Note: the PDK is modified. The flow below ran on ASAP7 with modified .lib files, in which the cells' delays, pin capacitances and power were randomly rescaled. The results are therefore not those of the original ASAP7. The other PDK files (.lef, .gds, wire RC) are unchanged.

[config.mk]
export PLATFORM = asap7
export DESIGN_NAME = mux_pipe_stage_flat
export DESIGN_NICKNAME = d
export VERILOG_FILES = /design/src/rtl/mux_pipe_stage_pkg.sv /design/src/rtl/mux_pipe_stage_if.sv /design/src/rtl/mux_pipe_stage_skid_buf.sv /design/src/rtl/mux_pipe_stage.sv /design/src/flat_wrapper.sv
export SDC_FILE = /design/constraint.sdc
export NUM_CORES = 1
export LEC_CHECK = 0
export BC_NLDM_LIB_FILES = /design/modified/asap7sc7p5t_AO_RVT_FF_nldm_211120.lib /design/modified/asap7sc7p5t_INVBUF_RVT_FF_nldm_220122.lib /design/modified/asap7sc7p5t_OA_RVT_FF_nldm_211120.lib /design/modified/asap7sc7p5t_SIMPLE_RVT_FF_nldm_211120.lib /design/modified/asap7sc7p5t_SEQ_RVT_FF_nldm_220123.lib
export BUFFER_PORTS_ARGS = -buffer_cell BUFx2_ASAP7_75t_R
export CORE_MARGIN = 3
export CORE_UTILIZATION = 25
export CORNER = BC
export CTS_BUF_LIST = BUFx2_ASAP7_75t_R BUFx4_ASAP7_75t_R BUFx8_ASAP7_75t_R
export DETAILED_ROUTE_END_ITERATION = 16
export PLACE_DENSITY = 0.46
export SLEW_MARGIN = 20
export SYNTH_ARGS = -nofsm -noshare
export SYNTH_HDL_FRONTEND = slang
export SYNTH_SLANG_ARGS = --single-unit
[constraint.sdc]
# times in ps, capacitances in fF
create_clock -name clk -period 130 [get_ports clk]
set_input_delay 19.5 -clock clk [delete_from_list [all_inputs] [get_ports clk]]
set_output_delay 19.5 -clock clk [all_outputs]
set_load 3 [all_outputs]
[src/rtl/mux_pipe_stage_pkg.sv]
// Shared definitions for the mux pipeline stage: buffer occupancy states and
// the largest supported input count.
package mux_pipe_stage_pkg;

  localparam int MAX_NUM_IN = 16;

  typedef enum logic [1:0] {
    ST_EMPTY = 2'd0,
    ST_ONE   = 2'd1,
    ST_FULL  = 2'd2
  } buf_state_e;

endpackage

[src/rtl/mux_pipe_stage_if.sv]
// Handshake bundle for mux_pipe_stage: upstream offer/accept, flush and the
// downstream selected-word channel.
interface mux_pipe_stage_if #(
  parameter int WIDTH  = 32,
  parameter int NUM_IN = 4,
  parameter int SEL_W  = $clog2(NUM_IN)
);

  logic [NUM_IN*WIDTH-1:0] in_data;
  logic [SEL_W-1:0]        in_sel;
  logic                    in_valid;
  logic                    in_ready;
  logic                    flush;
  logic [WIDTH-1:0]        out_data;
  logic                    out_sel_err;
  logic                    out_valid;
  logic                    out_ready;

  modport master (
    output in_data, in_sel, in_valid, flush, out_ready,
    input  in_ready, out_data, out_sel_err, out_valid
  );

  modport slave (
    input  in_data, in_sel, in_valid, flush, out_ready,
    output in_ready, out_data, out_sel_err, out_valid
  );

endinterface

[src/rtl/mux_pipe_stage_skid_buf.sv]
// Two-entry skid buffer: the main entry drives the outputs, the skid entry
// catches a word accepted while main is stalled. in_ready is purely registered.
module pipe_skid_buf
  import mux_pipe_stage_pkg::*;
#(
  parameter int PAYLOAD_W = 33
) (
  input  logic                 clk,
  input  logic                 rst_n,
  input  logic                 flush,
  input  logic [PAYLOAD_W-1:0] in_payload,
  input  logic                 in_valid,
  output logic                 in_ready,
  output logic [PAYLOAD_W-1:0] out_payload,
  output logic                 out_valid,
  input  logic                 out_ready
);

  buf_state_e             state_q, state_d;
  logic [PAYLOAD_W-1:0]   main_q, main_d;
  logic [PAYLOAD_W-1:0]   skid_q, skid_d;
  logic                   in_xfer;
  logic                   out_xfer;

  always_ff @(posedge clk or negedge rst_n) begin
    if (!rst_n) begin
      state_q <= ST_EMPTY;
      main_q  <= '0;
      skid_q  <= '0;
    end else begin
      state_q <= state_d;
      main_q  <= main_d;
      skid_q  <= skid_d;
    end
  end

  always_comb begin
    state_d  = state_q;
    main_d   = main_q;
    skid_d   = skid_q;
    in_xfer  = in_valid && (state_q != ST_FULL);
    out_xfer = out_ready && (state_q != ST_EMPTY);
    // Flush wins over everything, including an input offered in the same cycle.
    if (flush) begin
      state_d = ST_EMPTY;
    end else begin
      case (state_q)
        ST_EMPTY: begin
          if (in_xfer) begin
            main_d  = in_payload;
            state_d = ST_ONE;
          end
        end
        ST_ONE: begin
          if (in_xfer && !out_xfer) begin
            skid_d  = in_payload;
            state_d = ST_FULL;
          end else if (in_xfer && out_xfer) begin
            main_d  = in_payload;
          end else if (out_xfer) begin
            state_d = ST_EMPTY;
          end
        end
        ST_FULL: begin
          if (out_xfer) begin
            main_d  = skid_q;
            state_d = ST_ONE;
          end
        end
        default: state_d = ST_EMPTY;
      endcase
    end
  end

  assign in_ready    = (state_q != ST_FULL);
  assign out_valid   = (state_q != ST_EMPTY);
  assign out_payload = main_q;

endmodule

[src/rtl/mux_pipe_stage.sv]
// Selects one of NUM_IN words by in_sel and registers it, with a select-error
// flag, through a two-entry skid buffer.
module mux_pipe_stage
  import mux_pipe_stage_pkg::*;
#(
  parameter int WIDTH  = 32,
  parameter int NUM_IN = 4,
  parameter int SEL_W  = $clog2(NUM_IN)
) (
  input logic             clk,
  input logic             rst_n,
  mux_pipe_stage_if.slave bus
);

  logic [WIDTH-1:0] words [NUM_IN];
  logic [WIDTH-1:0] sel_data;
  logic             sel_err;
  logic [WIDTH:0]   skid_in;
  logic [WIDTH:0]   skid_out;

  genvar gi;
  generate
    if (NUM_IN < 2 || NUM_IN > MAX_NUM_IN) begin : g_bad_num_in
      $error("mux_pipe_stage: NUM_IN must be in 2..%0d", MAX_NUM_IN);
    end
    for (gi = 0; gi < NUM_IN; gi++) begin : g_word
      assign words[gi] = bus.in_data[gi*WIDTH +: WIDTH];
    end
  endgenerate

  // Unmatched select codes (>= NUM_IN) fall through to zero data with err set.
  always_comb begin
    sel_data = '0;
    sel_err  = 1'b1;
    for (int k = 0; k < NUM_IN; k++) begin
      if (bus.in_sel == SEL_W'(k)) begin
        sel_data = words[k];
        sel_err  = 1'b0;
      end
    end
  end

  assign skid_in = {sel_err, sel_data};

  pipe_skid_buf #(
    .PAYLOAD_W (WIDTH + 1)
  ) u_skid (
    .clk         (clk),
    .rst_n       (rst_n),
    .flush       (bus.flush),
    .in_payload  (skid_in),
    .in_valid    (bus.in_valid),
    .in_ready    (bus.in_ready),
    .out_payload (skid_out),
    .out_valid   (bus.out_valid),
    .out_ready   (bus.out_ready)
  );

  assign bus.out_sel_err = skid_out[WIDTH];
  assign bus.out_data    = skid_out[WIDTH-1:0];

endmodule

[src/flat_wrapper.sv]
// flat-port wrapper written by rule: the top's interface ports become plain ports
module mux_pipe_stage_flat import mux_pipe_stage_pkg::*;
#(
  parameter int WIDTH  = 32,
  parameter int NUM_IN = 4,
  parameter int SEL_W  = $clog2(NUM_IN)
)
  (clk, rst_n, bus_in_data, bus_in_sel, bus_in_valid, bus_flush, bus_out_ready, bus_in_ready, bus_out_data, bus_out_sel_err, bus_out_valid);
  mux_pipe_stage_if #(.WIDTH(WIDTH), .NUM_IN(NUM_IN), .SEL_W(SEL_W)) bus_i ();
  input logic clk;
  input logic rst_n;
  input wire logic [$bits(bus_i.in_data)-1:0] bus_in_data;
  input wire logic [$bits(bus_i.in_sel)-1:0] bus_in_sel;
  input wire logic [$bits(bus_i.in_valid)-1:0] bus_in_valid;
  input wire logic [$bits(bus_i.flush)-1:0] bus_flush;
  input wire logic [$bits(bus_i.out_ready)-1:0] bus_out_ready;
  output wire logic [$bits(bus_i.in_ready)-1:0] bus_in_ready;
  output wire logic [$bits(bus_i.out_data)-1:0] bus_out_data;
  output wire logic [$bits(bus_i.out_sel_err)-1:0] bus_out_sel_err;
  output wire logic [$bits(bus_i.out_valid)-1:0] bus_out_valid;
  assign bus_i.in_data = bus_in_data;
  assign bus_i.in_sel = bus_in_sel;
  assign bus_i.in_valid = bus_in_valid;
  assign bus_i.flush = bus_flush;
  assign bus_i.out_ready = bus_out_ready;
  assign bus_in_ready = bus_i.in_ready;
  assign bus_out_data = bus_i.out_data;
  assign bus_out_sel_err = bus_i.out_sel_err;
  assign bus_out_valid = bus_i.out_valid;
  mux_pipe_stage #(.WIDTH(WIDTH), .NUM_IN(NUM_IN), .SEL_W(SEL_W)) u_core (.clk(clk), .rst_n(rst_n), .bus(bus_i));
endmodule
[asap7_excerpts/config.mk]
# Some lines of asap7/config.mk
# A value set with ?= is a default, which the design's own settings replace.
export DONT_USE_CELLS          = *x1p*_ASAP7* *xp*_ASAP7*
export DONT_USE_CELLS          += SDF* ICG*
export IO_PLACER_H             ?= M4
export IO_PLACER_V             ?= M5
export MIN_ROUTING_LAYER       ?= M2
export MIN_CLK_ROUTING_LAYER   ?= M4
export MAX_ROUTING_LAYER       ?= M7
[asap7_excerpts/tech.lef]
# Some lines of asap7/lef/asap7_tech_1x_201209.lef
LAYER M2
  TYPE ROUTING ;
  DIRECTION HORIZONTAL ;
  WIDTH 0.018 ;
  PITCH 0.045 0.036 ;
END M2
LAYER M3
  TYPE ROUTING ;
  DIRECTION VERTICAL ;
  PITCH 0.036 ;
  WIDTH 0.018 ;
END M3
LAYER M4
  TYPE ROUTING ;
  DIRECTION HORIZONTAL ;
  PITCH 0.048 ;
  WIDTH 0.024 ;
END M4
LAYER M5
  TYPE ROUTING ;
  DIRECTION VERTICAL ;
  PITCH 0.048 ;
  WIDTH 0.024 ;
END M5
LAYER M6
  TYPE ROUTING ;
  DIRECTION HORIZONTAL ;
  PITCH 0.064 ;
  WIDTH 0.032 ;
END M6
LAYER M7
  TYPE ROUTING ;
  DIRECTION VERTICAL ;
  PITCH 0.064 ;
  WIDTH 0.032 ;
  TYPE ROUTING ;
  DIRECTION VERTICAL ;
END M7
# Some lines of asap7/lef/asap7sc7p5t_28_R_1x_220121a.lef
SITE asap7sc7p5t
  CLASS CORE ;
  SIZE 0.054 BY 0.270 ;
END asap7sc7p5t
[asap7_excerpts/setRC.tcl]
# Some lines of asap7/setRC.tcl
# Resistance in kohm and capacitance in fF, per um of wire. Final timing uses extracted values instead.
set_layer_rc -layer M2 -resistance 4.62311E-02 -capacitance 1.84542E-01
set_layer_rc -layer M3 -resistance 3.63251E-02 -capacitance 1.53955E-01
set_layer_rc -layer M4 -resistance 2.03083E-02 -capacitance 1.89434E-01
set_layer_rc -layer M5 -resistance 1.93005E-02 -capacitance 1.71593E-01
set_layer_rc -layer M6 -resistance 1.18619E-02 -capacitance 1.76146E-01
set_layer_rc -layer M7 -resistance 1.25311E-02 -capacitance 1.47030E-01
set_wire_rc -signal -resistance 3.23151E-02 -capacitance 1.73323E-01
set_wire_rc -clock -resistance 5.13971E-02 -capacitance 1.44549E-01
[asap7_excerpts/modified/cells.lib]
/* modified .lib: these are not the original PDK's values */
/* An excerpt, not the whole library; the values are the modified ones that the flow read. Cells:
   for some kinds of gate, the type with the most instances after synthesis. It also covers part of
   the worst setup path after synthesis. Some of that path's arcs have their delay table, with only
   the index points near the path's slews and loads. Where several tables fit an arc's edges, the
   slowest sets its delay; tables that set no delay on this path are left out. Further tables are
   examples, with their first few index points only. Units and nominal conditions, the same in each
   file, are given once. Other cells, attributes and tables are omitted. */
/* /design/modified/asap7sc7p5t_AO_RVT_FF_nldm_211120.lib (modified) */
library (asap7sc7p5t_AO_RVT_FF_nldm_211120) {
  delay_model : table_lookup;
  capacitive_load_unit (1,ff);
  leakage_power_unit : "1pW";
  time_unit : "1ps";
  voltage_unit : "1V";
  input_threshold_pct_fall : 50;
  input_threshold_pct_rise : 50;
  nom_voltage : 0.77;
  output_threshold_pct_fall : 50;
  output_threshold_pct_rise : 50;
  slew_lower_threshold_pct_fall : 10;
  slew_lower_threshold_pct_rise : 10;
  slew_upper_threshold_pct_fall : 90;
  slew_upper_threshold_pct_rise : 90;
  lu_table_template (delay_template_7x7_x1) {
    variable_1 : input_net_transition;
    variable_2 : total_output_net_capacitance;
  }
  power_lut_template (power_template_7x7_x1) {
    variable_1 : input_transition_time;
    variable_2 : total_output_net_capacitance;
  }
  cell (AO21x1_ASAP7_75t_R) {
    area : 0.08748;
    leakage_power () {
      value : 56.5904;
    }
    pin (Y) {
      direction : output;
      function : "(A1 * A2) + (B)";
      internal_power () {
        related_pin : "B";
        when : "(!A1 * !A2)";
        rise_power (power_template_7x7_x1) {
          index_1 ("5, 10");
          index_2 ("0.72, 1.44");
          values ( \
            "0.145739, 0.152595", \
            "0.138741, 0.144383" \
          );
        }
      }
    }
    pin (A1) {
      direction : input;
      capacitance : 0.620008;
    }
    pin (A2) {
      direction : input;
      capacitance : 0.634173;
    }
    pin (B) {
      direction : input;
      capacitance : 0.634463;
    }
  }
  cell (AOI22x1_ASAP7_75t_R) {
    area : 0.1458;
    pin (Y) {
      direction : output;
      function : "(!A1 * !B1) + (!A1 * !B2) + (!A2 * !B1) + (!A2 * !B2)";
      timing () {
        related_pin : "B2";
        timing_sense : negative_unate;
        timing_type : combinational;
        when : "(!A1 * A2 * B1)";
        cell_rise (delay_template_7x7_x1) {
          index_1 ("5, 10");
          index_2 ("0.72, 1.44");
          values ( \
            "5.29412, 6.44754", \
            "5.97224, 7.13148" \
          );
        }
      }
    }
    pin (A1) {
      direction : input;
      capacitance : 1.19891;
    }
    pin (A2) {
      direction : input;
      capacitance : 1.33496;
    }
    pin (B1) {
      direction : input;
      capacitance : 1.10319;
    }
    pin (B2) {
      direction : input;
      capacitance : 1.24856;
    }
  }
}
/* /design/modified/asap7sc7p5t_INVBUF_RVT_FF_nldm_220122.lib (modified) */
library (asap7sc7p5t_INVBUF_RVT_FF_nldm_211120) {
  lu_table_template (delay_template_7x7_x1) {
    variable_1 : input_net_transition;
    variable_2 : total_output_net_capacitance;
  }
  cell (BUFx2_ASAP7_75t_R) {
    area : 0.0729;
    leakage_power () {
      value : 73.062;
    }
    pin (Y) {
      direction : output;
      function : "A";
    }
    pin (A) {
      direction : input;
      capacitance : 0.4097;
    }
  }
  cell (BUFx6f_ASAP7_75t_R) {
    area : 0.1458;
    pin (Y) {
      direction : output;
      function : "A";
      timing () {
        related_pin : "A";
        timing_sense : positive_unate;
        timing_type : combinational;
        cell_fall (delay_template_7x7_x1) {
          index_1 ("10, 20");
          index_2 ("2.88, 5.76");
          values ( \
            "13.0978, 14.6844", \
            "16.1118, 17.723" \
          );
        }
      }
    }
    pin (A) {
      direction : input;
      capacitance : 0.946544;
    }
  }
  cell (INVx1_ASAP7_75t_R) {
    area : 0.04374;
    leakage_power () {
      value : 15.9819;
    }
    pin (Y) {
      direction : output;
      function : "!A";
      timing () {
        related_pin : "A";
        timing_sense : negative_unate;
        timing_type : combinational;
        cell_rise (delay_template_7x7_x1) {
          index_1 ("5, 10");
          index_2 ("0.72, 1.44");
          values ( \
            "5.5599, 7.67398", \
            "7.14212, 9.4742" \
          );
        }
      }
    }
    pin (A) {
      direction : input;
      capacitance : 0.608507;
    }
  }
}
/* /design/modified/asap7sc7p5t_OA_RVT_FF_nldm_211120.lib (modified) */
library (asap7sc7p5t_OA_RVT_FF_nldm_211120) {
  lu_table_template (delay_template_7x7_x1) {
    variable_1 : input_net_transition;
    variable_2 : total_output_net_capacitance;
  }
  cell (OA211x2_ASAP7_75t_R) {
    area : 0.11664;
    pin (Y) {
      direction : output;
      function : "(A1 * B * C) + (A2 * B * C)";
      timing () {
        related_pin : "B";
        timing_sense : positive_unate;
        timing_type : combinational;
        when : "(A1 * A2 * C)";
        cell_fall (delay_template_7x7_x1) {
          index_1 ("5, 10, 20");
          index_2 ("1.44, 2.88, 5.76");
          values ( \
            "21.7353, 24.1823, 28.0695", \
            "23.0813, 25.5256, 29.4216", \
            "25.7399, 28.1876, 32.0852" \
          );
        }
      }
    }
    pin (A1) {
      direction : input;
      capacitance : 0.497873;
    }
    pin (A2) {
      direction : input;
      capacitance : 0.524785;
    }
    pin (B) {
      direction : input;
      capacitance : 0.402056;
    }
    pin (C) {
      direction : input;
      capacitance : 0.41148;
    }
  }
  cell (OA21x2_ASAP7_75t_R) {
    area : 0.10206;
    leakage_power () {
      value : 55.6447;
    }
    pin (Y) {
      direction : output;
      function : "(A1 * B) + (A2 * B)";
    }
    pin (A1) {
      direction : input;
      capacitance : 0.568888;
    }
    pin (A2) {
      direction : input;
      capacitance : 0.596611;
    }
    pin (B) {
      direction : input;
      capacitance : 0.585415;
    }
  }
}
/* /design/modified/asap7sc7p5t_SIMPLE_RVT_FF_nldm_211120.lib (modified) */
library (asap7sc7p5t_SIMPLE_RVT_FF_nldm_250407) {
  lu_table_template (delay_template_7x7) {
    variable_1 : input_net_transition;
    variable_2 : total_output_net_capacitance;
  }
  power_lut_template (power_template_7x7) {
    variable_1 : input_transition_time;
    variable_2 : total_output_net_capacitance;
  }
  cell (AND2x2_ASAP7_75t_R) {
    area : 0.08748;
    cell_leakage_power : 57.5754;
    leakage_power () {
      value : 57.5754;
    }
    pin (Y) {
      direction : output;
      function : "(A * B)";
      timing () {
        related_pin : "A";
        timing_sense : positive_unate;
        timing_type : combinational;
        cell_rise (delay_template_7x7) {
          index_1 ("5, 10, 20");
          index_2 ("1.44, 2.88");
          values ( \
            "17.0054, 19.9172", \
            "18.1404, 21.0495", \
            "20.1661, 23.0906" \
          );
        }
      }
      internal_power () {
        related_pin : "B";
        rise_power (power_template_7x7) {
          index_1 ("5, 10");
          index_2 ("1.44, 2.88");
          values ( \
            "0.756491, 0.781753", \
            "0.745052, 0.767133" \
          );
        }
      }
    }
    pin (A) {
      direction : input;
      capacitance : 0.452422;
    }
    pin (B) {
      direction : input;
      capacitance : 0.461609;
    }
  }
  cell (NAND2x1_ASAP7_75t_R) {
    area : 0.08748;
    cell_leakage_power : 35.7812;
    leakage_power () {
      value : 35.7812;
    }
    pin (Y) {
      direction : output;
      function : "(!A) + (!B)";
      timing () {
        related_pin : "A";
        timing_sense : negative_unate;
        timing_type : combinational;
        cell_rise (delay_template_7x7) {
          index_1 ("5, 10");
          index_2 ("0.72, 1.44");
          values ( \
            "4.73051, 5.95189", \
            "5.73033, 6.959" \
          );
        }
      }
    }
    pin (A) {
      direction : input;
      capacitance : 1.10056;
    }
    pin (B) {
      direction : input;
      capacitance : 1.10216;
    }
  }
  cell (NOR2x1_ASAP7_75t_R) {
    area : 0.08748;
    cell_leakage_power : 22.019;
    leakage_power () {
      value : 22.019;
    }
    pin (Y) {
      direction : output;
      function : "(!A * !B)";
      timing () {
        related_pin : "A";
        timing_sense : negative_unate;
        timing_type : combinational;
        cell_rise (delay_template_7x7) {
          index_1 ("5, 10, 20");
          index_2 ("0.72, 1.44, 2.88");
          values ( \
            "6.52121, 8.33682, 11.8879", \
            "7.69256, 9.56612, 13.135", \
            "9.20163, 11.4354, 15.401" \
          );
        }
      }
    }
    pin (A) {
      direction : input;
      capacitance : 0.904235;
    }
    pin (B) {
      direction : input;
      capacitance : 0.916478;
    }
  }
  cell (OR4x1_ASAP7_75t_R) {
    area : 0.10206;
    cell_leakage_power : 49.1689;
    leakage_power () {
      value : 49.1689;
    }
    pin (Y) {
      direction : output;
      function : "(A) + (B) + (C) + (D)";
      timing () {
        related_pin : "A";
        timing_sense : positive_unate;
        timing_type : combinational;
        cell_rise (delay_template_7x7) {
          index_1 ("5, 10, 20");
          index_2 ("0.72, 1.44");
          values ( \
            "7.24975, 8.74663", \
            "8.28562, 9.7843", \
            "9.71352, 11.2421" \
          );
        }
      }
    }
    pin (A) {
      direction : input;
      capacitance : 0.486128;
    }
    pin (B) {
      direction : input;
      capacitance : 0.454097;
    }
    pin (C) {
      direction : input;
      capacitance : 0.453127;
    }
    pin (D) {
      direction : input;
      capacitance : 0.466528;
    }
  }
  cell (TIEHIx1_ASAP7_75t_R) {
    area : 0.04374;
    cell_leakage_power : 0.847549;
    leakage_power () {
      value : 0.847549;
    }
    pin (H) {
      direction : output;
      function : "1";
    }
  }
}
/* /design/modified/asap7sc7p5t_SEQ_RVT_FF_nldm_220123.lib (modified) */
library (asap7sc7p5t_SEQ_RVT_FF_nldm_220123) {
  lu_table_template (delay_template_7x7) {
    variable_1 : input_net_transition;
    variable_2 : total_output_net_capacitance;
  }
  power_lut_template (passive_power_template_7x1) {
    variable_1 : input_transition_time;
  }
  cell (DFFASRHQNx1_ASAP7_75t_R) {
    area : 0.37908;
    leakage_power () {
      value : 139.19;
    }
    pin (QN) {
      direction : output;
      function : "IQN";
      timing () {
        related_pin : "CLK";
        timing_sense : non_unate;
        timing_type : rising_edge;
        cell_fall (delay_template_7x7) {
          index_1 ("5, 10");
          index_2 ("0.72, 1.44");
          values ( \
            "33.9658, 37.6099", \
            "35.3908, 39.0394" \
          );
        }
      }
    }
    pin (CLK) {
      direction : input;
      capacitance : 0.483026;
      internal_power () {
        when : "(!D * !RESETN * !SETN * !QN)";
        rise_power (passive_power_template_7x1) {
          index_1 ("5, 10");
          values ( \
            "0.42147, 0.415372" \
          );
        }
      }
    }
    pin (D) {
      direction : input;
      capacitance : 0.598492;
    }
    pin (RESETN) {
      direction : input;
      capacitance : 0.770793;
    }
    pin (SETN) {
      direction : input;
      capacitance : 1.11788;
    }
    ff (IQN,IQNN) {
      clear : "!SETN";
      clocked_on : "CLK";
      next_state : "!D";
      preset : "!RESETN";
    }
  }
}
Results with the modified .lib:
== Word level (Yosys, flattened, before mapping) ==
Cells that the tools add are included.

* Register bits: 68
* Output and inout port bits: 35

* Equal/unequal tests: 14
* Multiplexer cells: 20
* Bitwise gates (word level): 1
* Reduce and logical (&&, ||, !) cells: 12

{| class="wikitable"
|+ Operators by type and width
! cell !! count
|-
| $mux W33 || 4
|-
| $mux W32 || 4
|-
| $pmux W33 S3 || 1
|-
| $mux W2 || 6
|-
| $ne A2 B2 Y1 const B || 5
|-
| $ne A4 B4 Y1 const B || 2
|-
| $eq A2 B2 Y1 const B || 3
|-
| $ne A3 B3 Y1 const B || 2
|-
| $pmux W2 S3 || 1
|-
| $reduce_and A6 Y1 || 1
|-
| $eq A2 B1 Y1 const B || 2
|-
| $logic_and A1 B1 Y1 || 4
|-
| $logic_not A2 Y1 || 2
|-
| $mux W1 || 4
|-
| $reduce_and A4 Y1 || 1
|-
| $reduce_and A3 Y1 || 1
|-
| $reduce_bool A3 Y1 || 1
|-
| $reduce_bool A2 Y1 || 1
|-
| $logic_not A1 Y1 || 1
|-
| $not A1 Y1 || 1
|}

== Logic depth before layout (Yosys ltp) ==
* Word-level depth: 8
* Gate-level depth with buffers: 7

== Hierarchy ==
From an unflattened synthesis, not the netlist that was laid out.

* Cells, all modules: 631
* Area total of the unflattened synthesis: 75.860 µm²

{| class="wikitable"
|+ Modules (own cells, without submodules)
! module !! times used !! cells each !! area each (µm²)
|-
| pipe_skid_buf || 1 || 384 || 52.153
|-
| mux_pipe_stage || 1 || 247 || 23.707
|}

== Worst setup path after synthesis ==
No wires, ideal clock.

* Path type: reg-to-reg
* Start: reg u_core.u_skid.state_q[1]
* End: reg u_core.u_skid.main_q[22] (netlist: u_core.u_skid.out_payload[22])
* Setup time: 13.8 ps
* Data arrival time: 128.6 ps
* Required time: 116.2 ps
* Path slack: -12.4 ps
* Stages on the path, launching flop included: 7
* Clock period less this slack: 142.4 ps
* Cell sequence: DFFASRHQNx1 -> BUFx6f -> OA211x2 -> AO21x2 -> BUFx6f -> OA211x2 -> AOI22x1

* Word-level cells in the longest chain between the ends: 6
* Elaborated cells between the ends (all ways): 17
* Classes of those cells: 7 x eq/ne; 1 x mux; 9 x reduce/logical

{| class="wikitable"
|+ RTL lines
! what !! RTL line !! text
|-
| from (decl) || mux_pipe_stage_skid_buf.sv:19 || <nowiki>buf_state_e state_q, state_d;</nowiki>
|-
| from (signal assigned) || mux_pipe_stage_skid_buf.sv:31 || <nowiki>state_q <= state_d;</nowiki>
|-
| $reduce_bool A2 Y1 || mux_pipe_stage_skid_buf.sv:42 || <nowiki>out_xfer = out_ready && (state_q != ST_EMPTY);</nowiki>
|-
| $logic_and A1 B1 Y1 || mux_pipe_stage_skid_buf.sv:42 ||
|-
| $logic_not A1 Y1 || mux_pipe_stage_skid_buf.sv:55 || <nowiki>if (in_xfer && !out_xfer) begin</nowiki>
|-
| $logic_and A1 B1 Y1 || mux_pipe_stage_skid_buf.sv:55 ||
|-
| $ne A2 B2 Y1 (no source line) || - ||
|-
| $reduce_and A6 Y1 (no source line) || - ||
|-
| to (signal assigned) || mux_pipe_stage_skid_buf.sv:32 || <nowiki>main_q <= main_d;</nowiki>
|-
| to (decl) || mux_pipe_stage_skid_buf.sv:20 || <nowiki>logic [PAYLOAD_W-1:0] main_q, main_d;</nowiki>
|}

Parallel ways exist; a longest one is shown, timed or not.
A chain may end at the register's enable or synchronous reset.

== Worst setup path after layout ==
* Start: reg u_core.u_skid.state_q[1]
* End: out bus_in_ready

* Word-level cells in the longest chain between the ends: 1

{| class="wikitable"
|+ RTL lines
! what !! RTL line !! text
|-
| $ne A2 B2 Y1 || mux_pipe_stage_skid_buf.sv:75 || <nowiki>assign in_ready = (state_q != ST_FULL);</nowiki>
|-
| to (decl) || flat_wrapper.sv:17 || <nowiki>output wire logic [$bits(bus_i.in_ready)-1:0] bus_in_ready;</nowiki>
|}

Every way passes these cells.

== Use of the excerpt's cells after synthesis ==
{| class="wikitable"
|+ Instances and area
! library cell !! count !! area of all instances (µm²)
|-
| AO21x1 || 97 || 8.486
|-
| INVx1 || 70 || 3.062
|-
| DFFASRHQNx1 || 67 || 25.398
|-
| AND2x2 || 66 || 5.774
|-
| AOI22x1 || 64 || 9.331
|-
| OA21x2 || 36 || 3.674
|-
| OA211x2 || 33 || 3.849
|-
| BUFx2 || 33 || 2.406
|-
| BUFx6f || 4 || 0.583
|-
| NAND2x1 || 4 || 0.350
|-
| OR4x1 || 1 || 0.102
|-
| NOR2x1 || 1 || 0.087
|-
| TIEHIx1 || 1 || 0.044
|-
| types not in the excerpt (10) || 91 || 17.554
|-
| total || 568 || 80.700
|}

== Cell delays on the worst setup path before layout ==
No wires, ideal clock.

* Path type: reg-to-reg
* Launch clock arrival: 0.0 ps

{| class="wikitable"
|+ Arcs
! library cell !! pins !! transitions !! slew at the input (ps) !! load capacitance (fF) !! arc delay (ps)
|-
| DFFASRHQNx1 || CLK to QN || rise to fall || 0.0 || 0.94 || 33.7
|-
| BUFx6f || A to Y || fall to fall || 14.7 || 4.85 || 15.6
|-
| OA211x2 || C to Y || fall to fall || 7.6 || 0.64 || 22.4
|-
| AO21x2 || B to Y || fall to fall || 7.8 || 5.89 || 15.4
|-
| BUFx6f || A to Y || fall to fall || 11.3 || 3.96 || 14.1
|-
| OA211x2 || B to Y || fall to fall || 6.7 || 1.25 || 21.9
|-
| AOI22x1 || B2 to Y || fall to rise || 9.2 || 0.60 || 5.7
|}

* Data arrival time: 128.6 ps
* Required time: 116.2 ps
* Path slack: -12.4 ps

Results with the modified .lib:
==> metrics <==
outcome complete, but fails checks; violated checks negative setup slack; share of cells above drive strength 1 61.2%; worst path cell trace INVx1 > BUFx3 > NAND2x2 > BUFx6f > BUFx6f; TritonCTS clock tree done; M4 WL 309 um; Chip Height roughly 24 um; crit-path most repeated cell BUFx6f; Detail Route Antenna Nets 0; net switching fraction of the power 27.5%; internal power around 2600 uW; CTS H-Tree Depth 3; M3 WL 1190 um; total power 3530 uW; commonest non-fill, non-tap cell in the layout BUFx2; Nets 1087; CP required 111 ps; Pleak 0.0470 uW; NetSw approximately 970 uW; area grow syn2layout 44.9%; unrepaired setup endpoints after global routing yes; final std cells w/o fill 1087; DR iter-0 viols 130; Clk Tree Root Cell BUFx4; Hold Path Class primary input to async pin; synthesized flop and latch total 67; Top FF cell, synth DFFASRHQNx1; Std-Cell Rows 65; Cells after Synth 568; placed cell count between 900 and 1000; Seq pwr share 38.1%; worst rel slew slack a little under nine tenths; die area roughly 570 um^2; Core Region 315 um^2; Mapped Avg Cell Area 0.142 um^2; DRC 0; CP Data Arrival Time 143 ps; Achievable Freq 6170 MHz; clock sinks 67; Worst R2R Start u_core.u_skid.state_q[1]$_DFFE_PN0P_; Routed WL 2830 um; grt ovf 0; WL M2 1170 um; Gate power share 46.1%; vias in the first global route 6653; clk slew on worst S/H paths 17 ps; Antenna diodes 0; Setup Crit Path Kind flip-flop to output port; fin crit period 162 ps; DR vias/cell between 6 and 7; peak fanout along the critical path 3; Seq/Total Area, Yosys a little under a third; Yosys warnings 1; Yosys top cell by area DFFASRHQNx1; maximum number of pins on one net before global-route repair 30; clock share of power 15.8%; CTS Buffer Depth 2; Synth Cell Area 80.7 um^2; final worst setup slack -32.0 ps; top-area cell type share of the netlist area 31.5%; CP Capture Type output port; final setup fails 77; Max Cap Viol 0; Initial Util 25.6%; DPL Wire Length about 2200 um; DR pass1 iterations 4; startpoint types flip-flop; PortBufs approximately 170; leading cell types in the layout, fill and taps excluded BUFx2, BUFx3, AO21x1; I/O pins 170; Slowest Stage Delay on Critical Path 42 ps; Final Hold Viols 0; GP Congestion 0.546; CP max-delay cell DFFASRHQNx1; Async S/R FF share, synth 100%; ratio of final minimum period to clock period 125%; DIE WIDTH 24.0 um; power per cell area 30200 nW/um^2; Clock Skews ~2.3 ps; worst-margin pin slew between 40 and 50 ps; first-pass GRT wire length 4110 um; max-slew violations 0; GR Util All Layers ~5.8%; Worst-Skew Late Latency 45 ps; Yosys cell types 23; Area contributors post-synth DFFASRHQNx1, AO211x2, AOI22x1; Worst Setup SP u_core.u_skid.state_q[1]$_DFFE_PN0P_; TritonCTS Buffers 9; via total after detailed routing 7050; drt wl/cell 2.61 um; peak supply drop 0.00579 V
metrics by stage:
step	hold slack (ps)	setup TNS [ps]	instance area [um^2]	setup WS [ps]	utilization (%)
after floorplan	3.78	-451	84.0	-12.4	-
after global placement	26.6	-617	103	-11.8	32.9
after detailed placement	26.2	-674	103	-13.8	32.9
after CTS	0.143	-1394	116	-31.4	36.9
after global routing	-0.374	-1859	117	-39.1	37.2
final	1.81	-1377	117	-32.0	37.2
final cells by class:
| type | count | area (um^2) |
|---|---|---|
| multi-input combinational | 371 | 47.3 |
| fill | 1602 | 198 |
| clock inverter | 6 | 0.379 |
| sequential | 67 | 25.4 |
| clock buffer | 10 | 1.02 |
| tie | 67 | 2.93 |
| inverter | 72 | 3.25 |
| tap | 130 | 3.79 |
| timing repair buffer | 364 | 32.8 |
power groups by stage:
stage | Sequential (uW) | Clock, uW | Combinational, uW
5_1_grt | 1360 | 589 | 1700
3_3_place_gp | 1390 | 0 | 1300
3_5_place_dp | 1390 | 0 | 1310
2_1_floorplan | 1370 | 0 | 905
4_1_cts | 1350 | 566 | 1600
6_report | 1350 | 558 | 1630
path summary, 6_finish.rpt:
path | cells past startpoint | endpoint | slack (ps)
worst max register to register | 7 | u_core.u_skid.skid_q[18]$_DFFE_PN0P_ | -23
worst max-delay path | 5 | bus_in_ready | -32
worst min-delay path | 3 | u_core.u_skid.skid_q[16]$_DFFE_PN0P_ | 2
max in group asynchronous | 3 | u_core.u_skid.skid_q[30]$_DFFE_PN0P_ | 109
worst min register to register | 2 | u_core.u_skid.out_payload[28]$_DFFE_PN0P_ | 43
min in group clk | 5 | u_core.u_skid.out_payload[8]$_DFFE_PN0P_ | 2
Yosys cell counts (4+ instances only):
master	instances
AO21x1	97
INVx1	70
DFFASRHQNx1	67
AND2x2	66
AO211x2	64
AOI22x1	64
OA21x2	36
BUFx2	33
OA211x2	33
BUFx3	13
BUFx4f	7
BUFx6f	4
NAND2x1	4
flip-flops by register name, summed over array words and instances (netlist names):
name,count
u_core.u_skid.out_payload,33
u_core.u_skid.state_q,2
u_core.u_skid.skid_q,32
kinds of logic (layout without fill, tap and decap cells):
group	count (synthesis)	in the layout	synth area share (%)
AOI/OAI and AO/OA	296	296	50.2
buffers and inverters	129	452	10.1
DFF	67	67	31.5
other	1	67	0.0542
and+or+nand+nor	75	75	8.22
worst max-delay path: cells and delay by family, from the launching register on:
family | cells | cell delay (ps)
buffers and inverters | 4 | 51
DFF | 1 | 42
and+or+nand+nor | 1 | 4
layer usage:
metal  global-route usage, %  vias up  part of all wire [%]
M7                         0        -                     0
M2                      12.6     3884                    41
M3                      10.2      341                    42
M6                         0        0                     0
M5                      2.24        0                   5.8
M1                         -     2739                     -
M4                      3.31       86                    11
repair_timing:
item | in CTS | in global routing
endpoints found under the hold margin | 71 | 5
pin swaps | 10 | 5
setup buffers | 35 | 9
endpoints found under the setup margin | 100 | 102
resized for setup | 86 | 0
cloned | 5 | 0
hold buffers | 68 | 5
Power figures use the tool's default switching activity.
